$ cat src/rtl/multiply_unit_pkg.sv
// Shared definitions for the sequential shift-add multiplier.
// Holds the FSM encoding, default widths, the XZR index and the counter width helper.
package multiply_unit_pkg;
  localparam int WIDTH_DEF      = 64;
  localparam int REG_ADDR_W_DEF = 5;
  localparam int XZR            = 31;

  function automatic int cnt_width(input int w);
    return $clog2(w) + 1;
  endfunction

  localparam int CNT_W_DEF = cnt_width(WIDTH_DEF);

  typedef enum logic [1:0] {
    IDLE = 2'd0,
    RUN  = 2'd1,
    DONE = 2'd2
  } state_t;
endpackage

$ cat src/rtl/multiply_unit_if.sv
// Request/write-back bundle between the issue logic, the multiplier and the register bank.
interface multiply_unit_if
  import multiply_unit_pkg::*;
#(
  parameter int WIDTH      = WIDTH_DEF,
  parameter int REG_ADDR_W = REG_ADDR_W_DEF
);
  logic                  start;
  logic [WIDTH-1:0]      read_data_one;
  logic [WIDTH-1:0]      read_data_two;
  logic [REG_ADDR_W-1:0] dest_register;
  logic                  high_select;
  logic                  busy;
  logic                  done;
  logic [REG_ADDR_W-1:0] write_register;
  logic [WIDTH-1:0]      write_data;
  logic                  register_write;

  modport master (
    output start, read_data_one, read_data_two, dest_register, high_select,
    input  busy, done, write_register, write_data, register_write
  );

  modport slave (
    input  start, read_data_one, read_data_two, dest_register, high_select,
    output busy, done, write_register, write_data, register_write
  );
endinterface

$ cat src/rtl/multiply_step.sv
// One radix-2 unsigned iteration: conditional add into the upper half, then shift right.
module multiply_step #(
  parameter int WIDTH = 64
) (
  input  logic [2*WIDTH-1:0] acc,
  input  logic [WIDTH-1:0]   mcand,
  input  logic [WIDTH-1:0]   mplier,
  output logic [2*WIDTH-1:0] acc_nxt,
  output logic [WIDTH-1:0]   mplier_nxt
);
  logic [WIDTH:0] sum;

  // The carry out of the add becomes the new MSB after the shift.
  assign sum        = {1'b0, acc[2*WIDTH-1:WIDTH]} + (mplier[0] ? {1'b0, mcand} : '0);
  assign acc_nxt    = {sum, acc[WIDTH-1:1]};
  assign mplier_nxt = mplier >> 1;
endmodule

$ cat src/rtl/multiply_unit.sv
// Fixed-latency sequential multiplier (MUL / UMULH) with register-bank write-back.
// Operands are captured on the accepting edge; WIDTH shift-add steps follow, then one DONE cycle.
module multiply_unit
  import multiply_unit_pkg::*;
#(
  parameter int WIDTH      = WIDTH_DEF,
  parameter int REG_ADDR_W = REG_ADDR_W_DEF
) (
  input logic            clk,
  input logic            reset,
  multiply_unit_if.slave bus
);
  localparam int CNT_W = cnt_width(WIDTH);

  state_t                state, state_nxt;
  logic [2*WIDTH-1:0]    acc, acc_nxt;
  logic [WIDTH-1:0]      mcand;
  logic [WIDTH-1:0]      mplier, mplier_nxt;
  logic [REG_ADDR_W-1:0] dest;
  logic                  hsel;
  logic [CNT_W-1:0]      cnt;
  logic                  last_step;

  assign last_step = (cnt == CNT_W'(WIDTH - 1));

  multiply_step #(.WIDTH(WIDTH)) u_step (
    .acc        (acc),
    .mcand      (mcand),
    .mplier     (mplier),
    .acc_nxt    (acc_nxt),
    .mplier_nxt (mplier_nxt)
  );

  always_ff @(posedge clk or posedge reset) begin
    if (reset) state <= IDLE;
    else       state <= state_nxt;
  end

  always_comb begin
    state_nxt = state;
    case (state)
      IDLE:    if (bus.start) state_nxt = RUN;
      RUN:     if (last_step) state_nxt = DONE;
      DONE:    state_nxt = IDLE;
      default: state_nxt = IDLE;
    endcase
  end

  always_ff @(posedge clk or posedge reset) begin
    if (reset) begin
      acc    <= '0;
      mcand  <= '0;
      mplier <= '0;
      dest   <= '0;
      hsel   <= 1'b0;
      cnt    <= '0;
    end else begin
      case (state)
        IDLE: if (bus.start) begin
          mcand  <= bus.read_data_one;
          mplier <= bus.read_data_two;
          dest   <= bus.dest_register;
          hsel   <= bus.high_select;
          acc    <= '0;
          cnt    <= '0;
        end
        RUN: begin
          acc    <= acc_nxt;
          mplier <= mplier_nxt;
          cnt    <= cnt + 1'b1;
        end
        default: ;
      endcase
    end
  end

  // Outputs decode from registered state only, so they hold steady across the bank's falling-edge sample.
  always_comb begin
    bus.busy           = (state != IDLE);
    bus.done           = 1'b0;
    bus.write_data     = '0;
    bus.write_register = '0;
    bus.register_write = 1'b0;
    if (state == DONE) begin
      bus.done           = 1'b1;
      bus.write_data     = hsel ? acc[2*WIDTH-1:WIDTH] : acc[WIDTH-1:0];
      bus.write_register = dest;
      bus.register_write = (dest != REG_ADDR_W'(XZR));
    end
  end
endmodule

$ cat src/flat_wrapper.sv
// flat-port wrapper written by rule: the top's interface ports become plain ports
module multiply_unit_flat import multiply_unit_pkg::*;
#(
  parameter int WIDTH      = WIDTH_DEF,
  parameter int REG_ADDR_W = REG_ADDR_W_DEF
)
  (clk, reset, bus_start, bus_read_data_one, bus_read_data_two, bus_dest_register, bus_high_select, bus_busy, bus_done, bus_write_register, bus_write_data, bus_register_write);
  multiply_unit_if #(.WIDTH(WIDTH), .REG_ADDR_W(REG_ADDR_W)) bus_i ();
  input logic clk;
  input logic reset;
  input wire logic [$bits(bus_i.start)-1:0] bus_start;
  input wire logic [$bits(bus_i.read_data_one)-1:0] bus_read_data_one;
  input wire logic [$bits(bus_i.read_data_two)-1:0] bus_read_data_two;
  input wire logic [$bits(bus_i.dest_register)-1:0] bus_dest_register;
  input wire logic [$bits(bus_i.high_select)-1:0] bus_high_select;
  output wire logic [$bits(bus_i.busy)-1:0] bus_busy;
  output wire logic [$bits(bus_i.done)-1:0] bus_done;
  output wire logic [$bits(bus_i.write_register)-1:0] bus_write_register;
  output wire logic [$bits(bus_i.write_data)-1:0] bus_write_data;
  output wire logic [$bits(bus_i.register_write)-1:0] bus_register_write;
  assign bus_i.start = bus_start;
  assign bus_i.read_data_one = bus_read_data_one;
  assign bus_i.read_data_two = bus_read_data_two;
  assign bus_i.dest_register = bus_dest_register;
  assign bus_i.high_select = bus_high_select;
  assign bus_busy = bus_i.busy;
  assign bus_done = bus_i.done;
  assign bus_write_register = bus_i.write_register;
  assign bus_write_data = bus_i.write_data;
  assign bus_register_write = bus_i.register_write;
  multiply_unit #(.WIDTH(WIDTH), .REG_ADDR_W(REG_ADDR_W)) u_core (.clk(clk), .reset(reset), .bus(bus_i));
endmodule
$ cat config.mk
export PLATFORM = asap7
export DESIGN_NAME = multiply_unit_flat
export DESIGN_NICKNAME = d
export VERILOG_FILES = /design/src/rtl/multiply_unit_pkg.sv /design/src/rtl/multiply_unit_if.sv /design/src/rtl/multiply_step.sv /design/src/rtl/multiply_unit.sv /design/src/flat_wrapper.sv
export SDC_FILE = /design/constraint.sdc
export NUM_CORES = 1
export LEC_CHECK = 0
export BUFFER_PORTS_ARGS = -buffer_cell BUFx2_ASAP7_75t_R
export CAP_MARGIN = 20
export CORE_MARGIN = 1.5
export CORE_UTILIZATION = 58
export CORNER = BC
export DETAILED_ROUTE_END_ITERATION = 16
export PLACE_DENSITY = 0.9
export SYNTH_ARGS = -nofsm -noshare
export SYNTH_HDL_FRONTEND = slang
export SYNTH_SLANG_ARGS = --single-unit
$ cat constraint.sdc
# times in ps, capacitances in fF
create_clock -name clk -period 1220 [get_ports clk]
set_input_delay 122 -clock clk [delete_from_list [all_inputs] [get_ports clk]]
set_output_delay 122 -clock clk [all_outputs]
set_load 0.5 [all_outputs]
==> results of run 1 <==
power by group through the flow:
stage                     logic (mW)  clock network, mW  registers (mW)
after global routing            1.14              0.284           0.568
after CTS                       1.10              0.274           0.559
after floorplan                 1.08                  0           0.481
after detailed placement        1.09                  0           0.565
after global placement          1.08                  0           0.561
final                           1.11              0.272           0.562
layout make-up:
cell class | instances | area, um2 | share of cell area (%)
clock buffers | 22 | 6.07 | 1.76
clock inverters | 7 | 0.889 | 0.258
inverters | 137 | 6.02 | 1.75
multi-input cells | 1727 | 195 | 56.5
flip-flops and latches | 271 | 103 | 29.8
well taps | 172 | 5.02 | 1.45
tie cells | 271 | 11.9 | 3.44
repair buffers | 224 | 17.3 | 5.02
stage by stage:
step | setup WS, ps | total power, mW | area (um2)
detailed placement | 731 | 1.66 | 338
floorplan | 582 | 1.56 | 333
global placement | 738 | 1.64 | 338
CTS | 720 | 1.93 | 345
global route | 709 | 1.99 | 345
finish | 724 | 1.95 | 345
registers in the layout, summed over array words and instances (netlist names):
signal         flops
u_core.mplier     64
u_core.mcand      64
u_core.cnt         7
u_core.acc       128
u_core.dest        5
u_core.state       2
u_core.hsel        1
routing by layer:
metal	GRT usage [%]	share of wire [%]	up-vias
M7	0.0238	0.013	-
M6	0.0175	0.026	2
M5	2.91	3.8	4
M4	3.44	16	267
M3	25.1	48	2318
M2	29.6	32	13800
M1	-	-	8859
worst paths after layout:
| check | startpoint | to | slack, ps | cells after the start |
|---|---|---|---|---|
| setup reg to reg | u_core.mplier[0] | u_core.acc[127] | 724 | 12 |
| hold reg to reg | u_core.mplier[63] | u_core.mplier[63] | 38 | 1 |
| setup / recovery | u_core.mplier[0] | u_core.acc[127] | 724 | 12 |
| max in group asynchronous | reset | u_core.acc[69] | 997 | 3 |
| hold / removal | u_core.mplier[63] | u_core.mplier[63] | 38 | 1 |
| min in group asynchronous | reset | u_core.acc[38] | 73 | 2 |
worst reg2reg max path, stage by stage (launching register included):
cell         delay [ps]
DFFASRHQNx1          46
BUFx6f               29
BUFx6f              100
BUFx24               39
OA21x2               52
OR4x1                27
AO21x1               20
AO221x1              34
OA211x2              34
OA222x2              29
AO22x1               27
OR5x1                36
NAND2x1               9
cells by family after synthesis:
kind of cell,synth area share [%]
xor gates and xnor gates,7.55
other,0.0136
and+or+nand+nor,21.8
buffers and inverters,7.27
DFF,32.0
adders and majority gates,1.98
AOI/OAI and AO/OA,29.4
cells in the final DEF, fill, tap and decap left out, types with 106 or more instances in the layout:
| cell type | n |
|---|---|
| DFFASRHQNx1 | 271 |
| TIEHIx1 | 271 |
| NAND2x1 | 220 |
| BUFx2 | 208 |
| OA21x2 | 156 |
| OA211x2 | 150 |
| XNOR2x2 | 147 |
| INVx1 | 136 |
| OR3x1 | 113 |
| AOI21x1 | 111 |
| OR2x2 | 106 |
==> impl_metrics.csv, run 1 <==
group,metric,value,unit
yosys,ys_top_cells_by_count,"DFFASRHQNx1 (271), BUFx2 (225), NAND2x1 (221)",
power_and_ir_drop,p_leak,210,nW
yosys,ys_ff_latch,271,
yosys,synth_seq_area_share,32.0,%
route,drc,0,
clock_tree,clkSinkCount,271,
floorplanning,core,545,um2
floorplanning,rows,86,
finish,fin_nets,2787,
power_and_ir_drop,seqPwrFrac,28.8,%
floorplanning,die_area,704,um2
power_and_ir_drop,power.density,5650,nW/um2
clock_tree,root_buffer,"BUFx8",
critical_path,cp_max_fo,130,
route,dr.first_iter.drc_count,762,
route,vias,25200,
clock_tree,clkTransAtPathRegs,14,ps
critical_path,critPathTopFamily,"compound AO/OA/AOI/OAI gates",
place,io_buffers,208,
critical_path,crit_arrival,548,ps
place,dpl.hpwl,5.61,mm
global_route,grtUsageTotal,12.5,%
route,ant_nets,0,
floorplanning,die_h,26.5,um
critical_path,crit_path_top_delay_cell,"BUFx6f",
critical_path,crit_type,"reg2reg",
floorplanning,start_util,58.9,%
yosys,synthMostInstantiatedCell,"DFFASRHQNx1",
critical_path,critPathCaptureType,"register",
sta,skew,9.76,ps
route,wl_m3,3.70,mm
sta,setup_viol,0,
clock_tree,cts_buffers,17,
yosys,ys.flop_type,"DFFASRHQNx1",
yosys,postSynthAreaPerCell,0.135,um2
finish,area_growth,7.43,%
power_and_ir_drop,swShare,39.1,%
route,firstDrtPassIters,4,
clock_tree,cts_setup_buffers,0,
finish,postLayoutCoreUtil,63.2,%
finish,insertedDiodeCount,0,
sta,finalHoldViolCount,0,
yosys,yosysWarnings,1,
floorplanning,ioPinCount,209,
finish,fill_cells,2620,
route,wl_m2,2.43,mm
sta,finalCriticalPeriod,496,ps
sta,worst_pin_slew,337,ps
sta,tns,0,ps
critical_path,cp_common_cell,"BUFx6f",
yosys,async_flop_share,100,%
sta,final.period_utilization,40.7,%
critical_path,critPathRequiredTime,1272,ps
finish,instances_no_fill,2831,
sta,holdWs,38.1,ps
power_and_ir_drop,switchingPower,762,uW
global_route,grt_pass1_vias,22000,
route,wl_per_cell,2.71,um
critical_path,path_cells,"BUFx6f -> BUFx6f -> BUFx24 -> OA21x2 -> OR4x1 -> AO21x1 -> AO221x1 -> OA211x2 -> OA222x2 -> AO22x1 -> OR5x1 -> NAND2x1",
sta,drv_slew,28,
power_and_ir_drop,p_int,1.19,mW
place,gp_congestion,0.637,
clock_tree,cts_tree,"done",
route,via_per_inst,8.92,
global_route,overflow,0,
clock_tree,cts_buffer_depth,3,
yosys,synthCells,2370,
critical_path,max_stage_delay,52,ps
clock_tree,cts_hold_buf,0,
critical_path,start_kind,"register",
floorplanning,die_w,26.5,um
place,placedCellCount,2801,
route,wirelength,7.66,mm
route,routed-wl-m4,1.23,mm
clock_tree,htree_levels,1,
worst_hold_path,hp-class,"reg2reg",
global_route,grt_max_degree,150,
finish,drive_gt1_share,37.1,%
clock_tree,insertion_delay,70,ps
yosys,yosysTopAreaCell,"DFFASRHQNx1",
sta,fmaxAchievable,2020,MHz
sta,rsz0062_at_grt,"false",
yosys,syn_area,321,um2
clock_tree,post_cts_resized,0,
power_and_ir_drop,ir_drop,0.00168,V
sta,relSlewSlack,-5.45,%
global_route,grt_pass1_wl,11.8,mm
power_and_ir_drop,comb_power_share,57.2,%
outcome,violations,"max-slew violations",
outcome,status,"complete, but fails checks",
yosys,netlist.area_leader.share,32.0,%
power_and_ir_drop,power_frac_clock,14.0,%
flow_run,drv_cap,0,
yosys,synth_cell_types,40,
critical_path,crit_buf_inv,3,
yosys,synth.area.top_cells,"DFFASRHQNx1 (32%), XNOR2x2 (7.3%), NAND2x1 (6.0%), OA211x2 (5.4%), BUFx2 (5.1%)",
No activity file was read; power rests on OpenSTA's default activity.
==> run 2: changes to the inputs <==
Settings changed: CORE_UTILIZATION 58 to 55.
Clock period 1220 ps to 440 ps, I/O delays scaled along.
==> impl_metrics.csv, run 2 (synthesized netlist as in run 1, its figures left out) <==
group,metric,value,unit
outcome,status,"complete, but fails checks",
outcome,violations,"negative hold slack",
worst_hold_path,hp-start,"bus_read_data_one[15]",
route,wl_per_cell,2.69,um
route,drc,0,
finish,insertedDiodeCount,0,
floorplanning,die_w,27.2,um
route,vias,26200,
clock_tree,cts_buffer_depth,3,
finish,fin_nets,2943,
sta,final.period_utilization,86.5,%
clock_tree,post_cts_resized,0,
critical_path,start_kind,"register",
floorplanning,die_area,738,um2
worst_hold_path,hp-class,"in2reg",
sta,tns,0,ps
critical_path,cp_max_fo,58,
clock_tree,htree_levels,1,
route,via_per_inst,8.76,
finish,largest_registers,"u_core.acc: 128 flops, u_core.mcand: 64 flops, u_core.mplier: 64 flops",
worst_hold_path,holdPathEnd,"u_core.mcand[15]",
finish,top_register,"u_core.acc",
route,firstDrtPassIters,4,
place,io_buffers,208,
sta,drv_slew,0,
sta,relSlewSlack,24.2,%
floorplanning,rows,89,
finish,largest_reg_flops,128,
global_route,overflow,0,
sta,setup_viol,0,
sta,rsz0062_at_grt,"false",
worst_hold_path,hold_depth,3,
clock_tree,insertion_delay,71,ps
sta,holdWs,-1.88,ps
floorplanning,ioPinCount,209,
clock_tree,clkSinkCount,271,
critical_path,reg2reg_slack,59,ps
floorplanning,core,580,um2
global_route,grt_pass1_vias,22700,
clock_tree,cts_tree,"done",
clock_tree,cts_buffers,17,
clock_tree,clkTransAtPathRegs,17,ps
power_and_ir_drop,p_leak,218,nW
sta,worst_pin_slew,243,ps
power_and_ir_drop,power.density,15200,nW/um2
flow_run,drv_cap,0,
floorplanning,die_h,27.2,um
finish,layout_common_cells,"BUFx2 (347), DFFASRHQNx1 (271), TIEHIx1 (271)",
clock_tree,root_buffer,"BUFx8",
critical_path,critPathRequiredTime,502,ps
critical_path,crit_arrival,442,ps
critical_path,r2r_start,"u_core.mplier[0]",
critical_path,r2r_cells,10,
global_route,grtUsageTotal,12.5,%
sta,fmaxAchievable,2630,MHz
critical_path,critPathCaptureType,"register",
route,wirelength,8.04,mm
route,dr.first_iter.drc_count,877,
finish,area_growth,11.1,%
power_and_ir_drop,ir_drop,0.00565,V
sta,finalCriticalPeriod,381,ps
sta,finalHoldViolCount,1,
finish,design_area,357,um2
finish,postLayoutCoreUtil,61.5,%
place,place_area,340,um2
place,dpl.hpwl,5.89,mm
place,gp_congestion,0.676,
global_route,grt_pass1_wl,12.2,mm
critical_path,crit_type,"reg2reg",
finish,drive_gt1_share,40.6,%
route,ant_nets,0,
critical_path,cp-startpoint,"u_core.mplier[0]",
critical_path,r2r-end,"u_core.acc[124]",
floorplanning,start_util,55.4,%
global_route,grt_max_degree,83,
sta,skew,7.41,ps
finish,layout_commonest_cell,"BUFx2",
[run 2: cell types whose count changed in the layout (fill, tap and decap cells not counted), sizes merged]
cell / previous run / this run
CKINVDC: 1 / 0
BUF: 246 / 403
[run 2: what timing repair did]
action | in CTS | in global routing
hold buffers | 132 | 7
endpoints found under the setup margin | 0 | 0
hold endpoints to repair | 106 | 7
setup buffers | 0 | 0
[run 2: how the worst max path moves through the flow]
stage	slack, ps	endpoint
3_3_place_gp	83	u_core.acc[127]
4_1_cts	62	bus_write_data[63]
2_1_floorplan	0.1	u_core.acc[127]
5_1_grt	47	bus_write_data[63]
3_5_place_dp	78	u_core.acc[127]
6_report	59	u_core.acc[124]
[run 2: critical path, cell delays in order (launching register included)]
cell and delay (ps):
DFFASRHQNx1 46, BUFx6f 23, BUFx6f 35, OR5x1 48, AO33x2 41, OR3x1 28, OR2x2 21, OR2x2 21
OA33x2 33, AND5x1 22, OR4x1 26
[run 2: metal layers]
layer / part of all wire (%) / vias up / wire length (um) / GRT usage, %
M4: 16 / 255 / 1270 / 2.83
M5: 3.1 / 10 / 251 / 2.22
M2: 31 / 14200 / 2530 / 29.8
M3: 50 / 2554 / 3980 / 25.9
M1: - / 9173 / - / -
M7: 0 / - / 0 / 0
M6: 0.12 / 0 / 10 / 0
[run 2: power by group]
| group | switching, mW | internal (mW) |
|---|---|---|
| sequential | 0.441 | 1.12 |
| clock | 0.348 | 0.403 |
| combinational | 1.34 | 1.79 |
| total | 2.13 | 3.31 |
[run 2: cell type report]
class                   count  area, um2
multi-input cells        1727        195
flip-flops and latches    271        103
inverters                 137       6.05
clock inverters             6      0.583
fillers                  2617        223
well taps                 178       5.19
tie cells                 271       11.9
repair buffers            380       28.9
clock buffers              23       6.18
[run 2: per-stage QoR]
step / total power [mW] / std cells / setup slack, ps / hold slack [ps]
after floorplan: 4.32 / 2640 / 0.142 / 36.4
after global placement: 4.56 / 2825 / 82.6 / 38.0
after detailed placement: 4.60 / 2825 / 77.5 / 38.6
after CTS: 5.38 / 2986 / 62.4 / 0.0195
after global routing: 5.55 / 2993 / 46.7 / 0.0838
final: 5.44 / 2993 / 59.3 / -1.88
==> run 3: changes to the inputs <==
--- a/constraint.sdc
+++ b/constraint.sdc
@@ -4,2 +4,2 @@
 set_output_delay 44 -clock clk [all_outputs]
-set_load 0.5 [all_outputs]
+set_load 10 [all_outputs]
==> impl_metrics.csv, run 3 (synthesized netlist as in run 1, its figures left out) <==
group,metric,value,unit
finish,layout_common_cells,"BUFx2 (343), DFFASRHQNx1 (271), TIEHIx1 (271)",
sta,skew,8.25,ps
clock_tree,post_cts_resized,0,
critical_path,crit_path_end,"bus_write_data[21]",
clock_tree,cts_setup_buffers,0,
floorplanning,die_area,738,um2
sta,relSlewSlack,0.264,%
sta,setup_ws,26.9,ps
sta,setup_viol,0,
sta,rsz0062_at_grt,"false",
critical_path,start_kind,"register",
clock_tree,cts_hold_buf,120,
critical_path,crit_arrival,369,ps
power_and_ir_drop,power.density,15300,nW/um2
sta,finalHoldViolCount,0,
finish,largest_registers,"u_core.acc: 128 flops, u_core.mcand: 64 flops, u_core.mplier: 64 flops",
route,firstDrtPassIters,5,
place,place_area,340,um2
global_route,grt_pass1_vias,23100,
finish,insertedDiodeCount,0,
place,placedCellCount,2829,
clock_tree,cts_buffer_depth,3,
power_and_ir_drop,seqPwrFrac,28.6,%
sta,drv_slew,0,
route,via_per_inst,8.78,
power_and_ir_drop,switchingPower,2.14,mW
place,dpl.hpwl,5.89,mm
power_and_ir_drop,power_frac_clock,14.2,%
power_and_ir_drop,p_leak,219,nW
finish,layout_commonest_cell,"BUFx2",
critical_path,cp-startpoint,"u_core.state[0]",
global_route,grt_max_degree,110,
finish,top_register,"u_core.acc",
critical_path,critPathRequiredTime,396,ps
route,dr.first_iter.drc_count,876,
route,wl_per_cell,2.70,um
finish,design_area,357,um2
finish,instances_no_fill,2994,
critical_path,reg2reg_slack,53,ps
route,drc,0,
power_and_ir_drop,p_int,3.31,mW
sta,final.period_utilization,93.9,%
power_and_ir_drop,comb_power_share,57.2,%
critical_path,r2r-end,"u_core.acc[124]",
place,gp_congestion,0.671,
critical_path,cp_max_fo,35,
worst_hold_path,hp-class,"in2async",
sta,worst_pin_slew,319,ps
power_and_ir_drop,ir_drop,0.00584,V
finish,postLayoutCoreUtil,61.6,%
finish,area_growth,11.3,%
global_route,grt_pass1_wl,12.3,mm
route,wirelength,8.07,mm
finish,fin_nets,2943,
clock_tree,root_buffer,"BUFx8",
finish,fill_cells,2608,
critical_path,r2r_start,"u_core.mplier[0]",
finish,largest_reg_flops,128,
global_route,overflow,0,
route,ant_nets,0,
critical_path,crit_type,"reg2out",
clock_tree,clkTransAtPathRegs,15,ps
place,preCtsSetupSlack,77.7,ps
floorplanning,ioPinCount,209,
clock_tree,cts_buffers,17,
floorplanning,core,580,um2
power_and_ir_drop,swShare,39.3,%
floorplanning,die_h,27.2,um
outcome,status,"complete, no violations",
sta,tns,0,ps
clock_tree,cts_tree,"done",
global_route,grtUsageTotal,12.6,%
critical_path,r2r_cells,10,
floorplanning,die_w,27.2,um
critical_path,critPathCaptureType,"primary output",
flow_run,drv_cap,0,
finish,drive_gt1_share,40.6,%
clock_tree,htree_levels,1,
sta,finalCriticalPeriod,413,ps
floorplanning,rows,89,
sta,fmaxAchievable,2420,MHz
place,io_buffers,208,
floorplanning,start_util,55.4,%
clock_tree,insertion_delay,70,ps
route,vias,26300,
clock_tree,clkSinkCount,271,
==> run 3: cell count changes in the layout (fill, tap and decap cells not counted), moves of 2 or more <==
cell / delta
BUFx2: -4
BUFx3: +2
BUFx6f: +2
BUFx8: -2
INVx3: -2
INVx5: +2
==> run 3: worst min-delay path by stage <==
stage | startpoint | end | slack (ps)
floorplan | u_core.mplier[63] | u_core.mplier[63] | 36
global placement | u_core.mplier[34] | u_core.mplier[34] | 38
detailed placement | u_core.mplier[10] | u_core.mplier[10] | 39
CTS | bus_read_data_one[55] | u_core.mcand[55] | 0.001
global route | bus_read_data_two[53] | u_core.mplier[53] | 0.3
finish | reset | u_core.mcand[36] | 2
==> run 3: through the flow <==
step	hold slack, ps	power, mW
2_1_floorplan	36.4	4.32
3_3_place_gp	38.0	4.56
3_5_place_dp	38.6	4.61
4_1_cts	0.00103	5.41
5_1_grt	0.346	5.59
6_report	1.92	5.46
==> run 3: critical path: stages, from the launching register on <==
cell and delay [ps]:
DFFASRHQNx1 56, NAND2x1 37, INVx1 69, BUFx3 48, OA211x2 44, BUFx2 25
==> run 3: layout make-up <==
class                           instances  area, um2  share of cell area, %
Clock buffer                           22       6.07                   1.70
Sequential cell                       271        103                   28.7
Inverter                              137       6.05                   1.69
Clock inverter                          8       1.34                  0.375
Timing Repair Buffer                  380       29.1                   8.15
Tie cell                              271       11.9                   3.32
Multi-Input combinational cell       1727        195                   54.6
Tap cell                              178       5.19                   1.45
==> run 3: layer usage <==
layer | vias to the layer above | wire length [um] | share of wire, % | global-route usage (%)
M4 | 258 | 1240 | 15 | 3.08
M2 | 14300 | 2580 | 32 | 29.9
M1 | 9173 | - | - | -
M7 | - | 7 | 0.087 | 0.0684
M6 | 6 | 21 | 0.26 | 0
M3 | 2528 | 3980 | 49 | 26.0
M5 | 18 | 249 | 3.1 | 2.21
==> run 3: power groups by stage <==
stage                     combinational [mW]  clock, mW  sequential (mW)
after floorplan                         3.00          0             1.32
after global placement                  3.00          0             1.56
after detailed placement                3.04          0             1.57
after CTS                               3.08      0.780             1.55
after global routing                    3.20      0.809             1.58
final                                   3.12      0.777             1.56
